===== src/rtl/tt_um_seq_divider_hhrb98.sv =====
// Sequential restoring divider: 8-bit dividend / 4-bit divisor, one quotient bit per clock.
// Start/busy/done handshake; results and the divide-by-zero flag hold until the next accepted start.
module tt_um_seq_divider_hhrb98 (
    input  logic       clk,
    input  logic       rst_n,
    input  logic       ena,
    input  logic [7:0] ui_in,
    input  logic [7:0] uio_in,
    output logic [7:0] uo_out,
    output logic [7:0] uio_out,
    output logic [7:0] uio_oe
);
    localparam int N_BITS = 8;
    localparam int D_BITS = 4;

    typedef enum logic [1:0] {IDLE, RUN, DONE} state_t;

    state_t              state;
    logic [D_BITS:0]     a;
    logic [N_BITS-1:0]   q;
    logic [D_BITS-1:0]   d;
    logic [2:0]          cnt;
    logic [N_BITS-1:0]   quot;
    logic [D_BITS-1:0]   rem;
    logic                dbz;
    logic                done;
    logic                busy;

    logic [D_BITS-1:0]   divisor;
    logic                start;
    logic                out_sel;
    logic [D_BITS:0]     s;
    logic [D_BITS+1:0]   t;
    logic                fits;
    logic [D_BITS:0]     a_next;
    logic [N_BITS-1:0]   q_next;

    assign divisor = uio_in[D_BITS-1:0];
    assign start   = uio_in[4];
    assign out_sel = uio_in[5];

    // One restoring step: shift in the next dividend bit, subtract if the divisor fits.
    // The partial remainder is always < D, so a[4] stays clear and only a[3:0] feeds the shift.
    always_comb begin
        s      = {a[D_BITS-1:0], q[N_BITS-1]};
        t      = {1'b0, s} - {2'b00, d};
        fits   = ~t[D_BITS+1];
        a_next = fits ? t[D_BITS:0] : s;
        q_next = {q[N_BITS-2:0], fits};
    end

    always_ff @(posedge clk or negedge rst_n) begin
        if (!rst_n) begin
            state <= IDLE;
            a     <= '0;
            q     <= '0;
            d     <= '0;
            cnt   <= '0;
            quot  <= '0;
            rem   <= '0;
            dbz   <= 1'b0;
            done  <= 1'b0;
            busy  <= 1'b0;
        end else if (ena) begin
            case (state)
                IDLE, DONE: begin
                    if (start) begin
                        q   <= ui_in;
                        d   <= divisor;
                        a   <= '0;
                        cnt <= '0;
                        if (divisor != '0) begin
                            state <= RUN;
                            busy  <= 1'b1;
                            done  <= 1'b0;
                            dbz   <= 1'b0;
                        end else begin
                            // Divide by zero finishes immediately with all-ones results.
                            state <= DONE;
                            quot  <= '1;
                            rem   <= '1;
                            dbz   <= 1'b1;
                            done  <= 1'b1;
                            busy  <= 1'b0;
                        end
                    end
                end
                RUN: begin
                    a   <= a_next;
                    q   <= q_next;
                    cnt <= cnt + 3'd1;
                    if (cnt == 3'd7) begin
                        state <= DONE;
                        busy  <= 1'b0;
                        done  <= 1'b1;
                        quot  <= q_next;
                        rem   <= a_next[D_BITS-1:0];
                    end
                end
                default: state <= IDLE;
            endcase
        end
    end

    assign uo_out  = out_sel ? {dbz, 3'b000, rem} : quot;
    assign uio_out = {done, busy, 6'b00_0000};
    assign uio_oe  = 8'b1100_0000;

    logic unused_ok;
    assign unused_ok = &{1'b0, uio_in[7:6], a[D_BITS]};
endmodule


===== config.mk =====
export PLATFORM = ihp-sg13g2
export DESIGN_NAME = tt_um_seq_divider_hhrb98
export DESIGN_NICKNAME = d
export VERILOG_FILES = /design/src/rtl/tt_um_seq_divider_hhrb98.sv
export SDC_FILE = /design/constraint.sdc
export NUM_CORES = 1
export LEC_CHECK = 0
export BUFFER_PORTS_ARGS = -buffer_cell sg13g2_buf_2
export CORE_MARGIN = 25
export CORE_UTILIZATION = 60
export DETAILED_ROUTE_END_ITERATION = 10
export PLACE_DENSITY = 0.95
export SETUP_SLACK_MARGIN = 0.2
export SLEW_MARGIN = 20
export SYNTH_ARGS = -nofsm -noshare
export SYNTH_HDL_FRONTEND = slang
export SYNTH_SLANG_ARGS = --single-unit

===== constraint.sdc =====
create_clock -name clk -period 3.3 [get_ports clk]
set_input_delay 0.66 -clock clk [delete_from_list [all_inputs] [get_ports clk]]
set_output_delay 0.66 -clock clk [all_outputs]
set_load 0.005 [all_outputs]

==> results_dict.tcl, run 1 <==
set metrics [dict create \
    post-route-period-util_pct 58.1 \
    final_cells 278 \
    cts_buffer_depth 2 \
    grt-ovfl-total 0 \
    fmax_mhz 522 \
    synth_xor_area_share_pct 1.59 \
    slew_viol_final 0 \
    cts_setup_buffers 0 \
    die_x_um 128 \
    numPortBuffers 26 \
    final.setup.tns_ps 0 \
    drv_fanout 0 \
    numCtsBuffers 9 \
    cellPowerDensity_mw_per_mm2 438 \
    synthMuxAreaShare_pct 5.97 \
    insertedDiodeCount 0 \
    dp_cells 265 \
    die-area_sq_mm 0.0164 \
    drt-wirelength-per-cell_um 23.9 \
    drc 0 \
    ys_warn_count 1 \
    start_util_pct 62.5 \
    drive_gt1_share_pct 13.7 \
    fin_crit_ps 1920 \
    rsz0062_at_grt "false" \
    setup_viol 0 \
    ys_seq_area_share_pct 48.3 \
    arrival_ps 1990 \
    via_count 1616 \
    critPathCaptureType "flip-flop" \
    num_io_pins 43 \
    cpPeakStageDelay_ps 330 \
    hold_class "reg2reg" \
    cts.sinks 36 \
    worst-setup-path-type "in2reg" \
    grt_start_max_net_pins 9 \
    drtPass1Iterations 4 \
    synth_comb_area_leader "simple AND/OR/NAND/NOR gates" \
    finalInstanceArea_sq_mm 0.00399 \
    die_y_um 128 \
    synth.distinct_cells 30 \
    rows 20 \
    critPathSlowestCell "nor4_1" \
    drt_iter0_markers 92 \
    tap_cells 0 \
    clk_latency_ps 220 \
    utilization_pct 68.3 \
    design.core.area_sq_mm 0.00584 \
    antenna_found_initial 0 \
    dp_hpwl_um 5300 \
    required_ps 3380 \
    cap_violations 0 \
    crit_path_cell_trace "buf_2 -> nor4_1 -> or2_1 -> nand3_1 -> buf_1 -> buf_1 -> o21ai_1" \
    syn_avg_cell_area_sq_um 15.4 \
    setup_slack_ps 1380 \
    worst_pin_slew_ps 370 \
    cp_max_fo 8 \
    synth-seq-cells 36 \
    ir_worst_vdd_mv 3.35 \
    grt_pass1_wl_um 10400 \
    hold_violations 0 \
    synthSimpleGateAreaFrac_pct 24.8 \
    pre_cts_ws_ps 1160 \
    wirelength_um 6630 \
    cts-root-buf "buf_4" \
    grt_usage_pct 5.85 \
    area_growth_pct 9.40 \
    fin_worst_skew_ps 3.93 \
    placed_area_sq_mm 0.00384 \
    htreeDepth 3 \
    holdWs_ps 286 \
    synth_cells 237 \
    syn_area_sq_mm 0.00365 \
    status "complete, no violations" \
    synth-main-ff-cell "dfrbpq_1" \
    holdBufCountCts 0 \
    synth-compound-area-share_pct 10.9 \
    viasPerCell 5.81 \
    leakage_nw 142 \
    crit_path_start_kind "input pin" \
    cts_resized 0 \
    finalNetCount 295 \
    cpMostUsedCell "buf_1" \
    antenna_left 0 \
    cts_tree "done" \
    p_total_mw 1.75 \
    clk_pin_slew_ps 40 \
    gp_congestion 0.497 \
    grt_pass1_vias 1672 \
    relSlewSlack_pct 85.2 \
]
## critical path: cells and delay by family
family / cells / cell delay, ps
AO/OA/AOI/OAI: 1 / 160
buffers and inverters: 3 / 440
AND/OR/NAND/NOR: 3 / 740
## synth_stat cells (4+ instances only)
library cell  count  area share (%)
nor3_1           13             3.2
nand2b_1          7             1.7
dfrbpq_1         36              48
mux2_1           12             6.0
o21ai_1          22             5.5
a21oi_1           7             1.7
nor2_1           32             6.4
nor2b_1          10             2.5
inv_1            12             1.8
buf_1            19             3.8
and2_1            4            0.99
nand2_1          26             5.2
a21o_1            4             1.4
a22oi_1           5             1.5
## final cells by class
class | instances | area [sq um]
Sequential cell | 36 | 1760
Multi-Input combinational cell | 164 | 1580
Timing Repair Buffer | 39 | 330
Inverter | 12 | 65.3
Clock buffer | 9 | 131
Clock inverter | 4 | 21.8
Tie cell | 14 | 102
Fill cell | 263 | 1850
## power by group
group          internal, mW  switching [mW]  total [mW]
combinational         0.265           0.297       0.562
clock                 0.103           0.102       0.206
sequential            0.864           0.117       0.981
## final timing paths
check	start	end	slack, ps	cells past startpoint
setup reg to reg	state[0]	quot[3]	1740	7
hold / removal	quot[4]	quot[4]	290	2
setup / recovery	uio_in[2]	quot[3]	1380	7
max in group asynchronous	rst_n	a[0]	2070	3
min in group asynchronous	rst_n	q[4]	680	1
hold reg to reg	quot[4]	quot[4]	290	2
## layer usage
metal,up-vias,track usage [%],routed length [um]
Metal1,869,-,-
Metal2,702,15.5,3560
Metal3,45,8.73,2860
Metal4,0,0,213
Metal5,-,0,0
## flip-flops by register name (all words and copies together), names as in the netlist
| name | count |
|---|---|
| q | 8 |
| d | 4 |
| dbz | 1 |
| cnt | 3 |
| done | 1 |
| rem | 4 |
| a | 4 |
| busy | 1 |
| state | 2 |
| quot | 8 |
## placed cells by master (no fill, tap or decap), drive strengths merged
cell,n
buf,48
dfrbpq,36
nor2,32
nand2,26
o21ai,22
inv,16
nor3,13
mux2,12
tielo,12
nor2b,11
nand2b,8
a21oi,7
a22oi,5
and2,5
a21o,4
xnor2,3
nor4,3
or2,3
nand3,3
and3,2
a221oi,2
tiehi,2
xor2,1
nand4,1
or4,1
## logic make-up (layout without fill, tap and decap cells)
group,count (synthesis),in the layout
and+or+nand+nor,108,108
other,2,14
buffers and inverters,35,64
DFF,36,36
AOI/OAI and AO/OA,40,40
muxes,12,12
xor gates and xnor gates,4,4
(Power assumes the default switching activity.)
==> inputs of run 2 (changes only) <==
ABC_AREA = 1   (was default)
CORE_UTILIZATION = 49   (was 60)
PLACE_DENSITY = 0.89   (was 0.95)
clock period = 1.7 ns   (was 3.3 ns; I/O delays follow)
==> results_dict.tcl, run 2 <==
set metrics [dict create \
    synth.most_common_cell "dfrbpq_1" \
    status "complete, no violations" \
    drt-wirelength-per-cell_um 22.3 \
    tap_cells 0 \
    syn_avg_cell_area_sq_um 14.8 \
    area_growth_pct 12.8 \
    netlist.area_leader.share_pct 53.1 \
    p_total_mw 3.14 \
    cp_max_fo 8 \
    fin_crit_ps 1350 \
    worst-setup-path-type "reg2reg" \
    start_util_pct 51.3 \
    pre_cts_ws_ps 118 \
    setup_viol 0 \
    num_io_pins 43 \
    critPathCaptureType "flip-flop" \
    synth_cells 224 \
    crit_path_start_kind "flip-flop" \
    critPathSlowestCell "dfrbpq_1" \
    cts-root-buf "buf_4" \
    grt_pass1_vias 1499 \
    clk_latency_ps 220 \
    clk_pin_slew_ps 40 \
    cp_top_family "simple AND/OR/NAND/NOR gates" \
    utilization_pct 57.9 \
    synth-main-ff-cell "dfrbpq_1" \
    combPwrFrac_pct 29.7 \
    synth_common_cells "36 x dfrbpq_1, 35 x nor2_1, 34 x nand2_1, 28 x inv_1, 21 x buf_1" \
    die_y_um 132 \
    fmax_mhz 739 \
    grt_pass1_wl_um 9590 \
    crit_path_cell_trace "inv_2 -> nor2_2 -> nand2_1 -> nand2_2 -> inv_2 -> nor2_2 -> o21ai_1 -> buf_4 -> nor2_2 -> inv_2 -> nor2_1 -> nor2_1" \
    cts.sinks 36 \
    ys_seq_area_share_pct 53.1 \
    synth_top_area_cell "dfrbpq_1" \
    die_x_um 132 \
    p_sw_mw 0.881 \
    dp_cells 253 \
    internal-power_mw 2.26 \
    relSlewSlack_pct 90.7 \
    numCtsBuffers 9 \
    htreeDepth 3 \
    holdBufCountCts 0 \
    design.core.area_sq_mm 0.00648 \
    synth-seq-cells 36 \
    crit_buf_inv 4 \
    required_ps 1800 \
    leakage_nw 191 \
    switching_share_pct 28.0 \
    ir_worst_vdd_mv 6.68 \
    drive_gt1_share_pct 17.9 \
    cts_tree "done" \
    post-route-period-util_pct 79.6 \
    viasPerCell 5.41 \
    ys_warn_count 1 \
    grt-ovfl-total 0 \
    die-area_sq_mm 0.0175 \
    drt_iter0_markers 90 \
    numPortBuffers 26 \
    cpPeakStageDelay_ps 220 \
    drc 0 \
    finalNetCount 285 \
    hold_violations 0 \
    hold_class "reg2reg" \
    p_seq_share_pct 57.9 \
    gp_congestion 0.491 \
    reg.largest.list "q: 8 flops, quot: 8 flops" \
    grt_usage_pct 4.99 \
    final_common_cell "dfrbpq_1" \
    rsz0062_at_grt "false" \
    cap_violations 0 \
    grt_start_max_net_pins 9 \
    final_cells 268 \
    netlist_top_cells_area "dfrbpq_1 53%, nor2_1 7.6%, nand2_1 7.4%, o21ai_1 5.5%, buf_1 4.6%" \
    via_count 1450 \
    drtPass1Iterations 4 \
    insertedDiodeCount 0 \
    wirelength_um 5990 \
    worst_pin_slew_ps 233 \
    dp_hpwl_um 4710 \
    antenna_left 0 \
    cts_buffer_depth 2 \
    holdWs_ps 291 \
    clkPwrFrac_pct 12.5 \
    syn_area_sq_mm 0.00332 \
    antenna_found_initial 0 \
    cellPowerDensity_mw_per_mm2 839 \
    finalInstanceArea_sq_mm 0.00375 \
    final.setup.tns_ps 0 \
    slew_viol_final 0 \
    rows 21 \
    placed_area_sq_mm 0.00357 \
    synth.distinct_cells 24 \
    fin_worst_skew_ps 4.02 \
    final_cell_mix "36 x dfrbpq_1, 34 x nand2_1, 34 x nor2_1" \
    setup_slack_ps 346 \
    arrival_ps 1460 \
    drv_fanout 0 \
]
## run 2: cell types whose count changed in the layout (fill, tap and decap cells not counted), moves of 6 or more
cell,delta
inv_1,+16
nor3_1,-13
nand2b_1,-6
nor2b_1,-6
nand2_1,+8
mux2_1,-7
## run 2: final timing paths
| kind | slack, ps | start | end | depth (start not counted) |
|---|---|---|---|---|
| worst max-delay path | 350 | state[0] | rem[3] | 12 |
| worst min-delay path | 290 | quot[2] | quot[2] | 2 |
| worst max register to register | 350 | state[0] | rem[3] | 12 |
| worst min register to register | 290 | quot[2] | quot[2] | 2 |
| max in group asynchronous | 930 | rst_n | quot[4] | 3 |
| min in group asynchronous | 340 | rst_n | quot[3] | 1 |
## run 2: metal layers
metal   global-route usage (%)  part of all wire [%]  wire (um)  up-vias
Metal5                       0                     0          0        -
Metal4                       0                   4.0        240        0
Metal3                    7.17                    41       2450       34
Metal2                    13.5                    55       3290      622
Metal1                       -                     -          -      794
## run 2: repair_timing
item | 4_1_cts | 5_1_grt
setup buffers | 2 | 0
gates cloned | 0 | 0
pin swaps | 0 | 1
endpoints found under the hold margin | 0 | 0
endpoints found under the setup margin | 6 | 12
gates resized for setup | 1 | 1
## run 2: final cells by class
type | instances | area (sq um)
fill | 347 | 2730
sequential | 36 | 1760
multi-input combinational | 131 | 1190
timing repair buffer | 42 | 363
inverter | 32 | 181
clock buffer | 9 | 131
tie | 14 | 102
clock inverter | 4 | 21.8
## run 2: cells by family (layout without fill, tap and decap cells)
kind of cell,after synthesis,after routing,share of synthesized area [%]
buf+inv,55,87,10.9
simple gates,83,83,19.4
compound gates,39,39,11.7
other cells,2,14,0.437
xor+xnor,4,4,1.75
mux,5,5,2.73
flops,36,36,53.1
## run 2: worst register-to-register path, stage by stage (launching register included)
cell and delay [ps]:
dfrbpq_1 220, inv_2 60, nor2_2 100, nand2_1 120, nand2_2 120, inv_2 90
nor2_2 110, o21ai_1 70, buf_4 100, nor2_2 80, inv_2 50, nor2_1 80
nor2_1 40
## run 2: power by group through the flow
| stage | sequential (mW) | clock [mW] | combinational, mW |
|---|---|---|---|
| after CTS | 1.82 | 0.399 | 0.927 |
| after global routing | 1.86 | 0.433 | 1.07 |
| after detailed placement | 1.83 | 0 | 0.905 |
| final | 1.82 | 0.393 | 0.932 |
| after global placement | 1.82 | 0 | 0.876 |
| after floorplan | 1.78 | 0 | 0.680 |
==> inputs of run 3 (changes only) <==
CORE_UTILIZATION = 54   (was 49)
PLACE_DENSITY = 0.93   (was 0.89)
clock period = 1.4 ns   (was 1.7 ns; I/O delays follow)
==> results_dict.tcl, run 3 (synthesized netlist as in run 2, its figures left out) <==
set metrics [dict create \
    cpPeakStageDelay_ps 220 \
    worst-setup-path-type "reg2reg" \
    cts.sinks 36 \
    critPathSlowestCell "dfrbpq_2" \
    status "complete, no violations" \
    htreeDepth 3 \
    dp_hpwl_um 5040 \
    viasPerCell 5.59 \
    drv_fanout 0 \
    p_total_mw 4.12 \
    final.setup.tns_ps 0 \
    cellPowerDensity_mw_per_mm2 1040 \
    cp_max_fo 5 \
    fmax_mhz 835 \
    finalInstanceArea_sq_mm 0.00394 \
    slew_viol_final 0 \
    wirelength_um 6820 \
    setup_viol 0 \
    final_common_cell "dfrbpq_1" \
    final_cell_mix "31 x dfrbpq_1, 30 x nor2_1, 29 x nand2_1, 29 x buf_1" \
    drt-wirelength-per-cell_um 23.9 \
    fin_crit_ps 1200 \
    relSlewSlack_pct 87.6 \
    cp_top_family "simple AND/OR/NAND/NOR gates" \
    required_ps 1510 \
    rsz0062_at_grt "true" \
    holdPathStages 3 \
    grt_pass1_wl_um 9720 \
    start_util_pct 56.5 \
    tap_cells 0 \
    post-route-period-util_pct 85.5 \
    hold_violations 0 \
    wl_metal4_um 303 \
    crit_buf_inv 2 \
    grt_pass1_vias 1534 \
    antenna_found_initial 0 \
    rows 20 \
    drt_iter0_markers 126 \
    multi_input_area_sq_mm 0.00122 \
    regArea_sq_mm 0.00177 \
    cts_buffer_depth 2 \
    cts_tree "done" \
    ir_worst_vdd_mv 12.8 \
    reg.largest.list "q: 8 flops, quot: 8 flops" \
    route.layer.metal2.wl_um 3970 \
    crit_path_start_kind "flip-flop" \
    crit_path_cell_trace "inv_2 -> nor2_2 -> inv_2 -> o21ai_1 -> nand2_2 -> nand2_2 -> nand2_2 -> nand2_2 -> nand2_2 -> o21ai_1 -> nor2_1 -> nor2_1" \
    die_y_um 128 \
    drtPass1Iterations 4 \
    design.core.area_sq_mm 0.00588 \
    reg2reg_slack_ps 200 \
    grt_start_max_net_pins 9 \
    via_count 1593 \
    dr_wl_metal3_um 2510 \
    hold_class "in2reg" \
    utilization_pct 67.1 \
    drive_gt1_share_pct 23.9 \
    worst_pin_slew_ps 312 \
    placed_area_sq_mm 0.00361 \
    insertedDiodeCount 0 \
    drc 0 \
    num_io_pins 43 \
    clk_pin_slew_ps 40 \
    cp.depth 12 \
    cpMostUsedCell "nand2_2" \
    cts-root-buf "buf_4" \
    cap_violations 0 \
    numPortBuffers 26 \
    critPathCaptureType "flip-flop" \
    die-area_sq_mm 0.0165 \
    r2r_cells 12 \
    leakage_nw 144 \
    fillers 284 \
    area_growth_pct 18.6 \
    grt_usage_pct 5.59 \
    grt-ovfl-total 0 \
    arrival_ps 1300 \
    numCtsBuffers 9 \
    gp_congestion 0.494 \
    clk_latency_ps 230 \
    antenna_left 0 \
    die_x_um 128 \
    finalNetCount 302 \
    fin_worst_skew_ps 4.79 \
]
[run 3: path summary, 6_finish.rpt]
check,from,end
worst max-delay path,a[0],rem[2]
worst min-delay path,uio_in[3],d[3]
worst max register to register,a[0],rem[2]
worst min register to register,quot[5],quot[5]
max in group asynchronous,rst_n,quot[6]
min in group asynchronous,rst_n,cnt[0]
[run 3: routing by layer]
layer,GRT usage (%),part of all wire (%),up-vias
Metal1,-,-,824
Metal2,15.7,58,695
Metal3,7.31,37,69
Metal4,0.346,4.4,5
Metal5,0,0.53,-
[run 3: tightest hold or removal path, stage by stage]
cell and delay, ps:
buf_2 60, nand2_1 40, o21ai_1 40
[run 3: power by group]
group / switching [mW] / internal [mW]
sequential: 0.196 / 2.05
clock: 0.243 / 0.244
combinational: 0.790 / 0.599
[run 3: layout make-up]
class | instances | area share, %
clock buffer | 9 | 3.31
clock inverter | 4 | 0.552
inverter | 32 | 4.79
multi-input combinational | 131 | 31.1
sequential | 36 | 45.0
tie | 14 | 2.58
timing repair buffer | 59 | 12.7
[run 3: stage by stage]
stage | hold WS (ps) | std cells | setup WS (ps)
6_report | 222 | 285 | 203
5_1_grt | 201 | 285 | 127
4_1_cts | 221 | 275 | 202
3_5_place_dp | 280 | 257 | 4.77
3_3_place_gp | 277 | 257 | 39.9
2_1_floorplan | 266 | 236 | 220
[run 3: what timing repair did]
action / CTS / global route
gates cloned: 0 / 0
setup buffers: 5 / 10
gates resized for setup: 7 / 15
hold buffers: 0 / 0
endpoints found under the setup margin: 21 / 23
pin swaps: 2 / 11
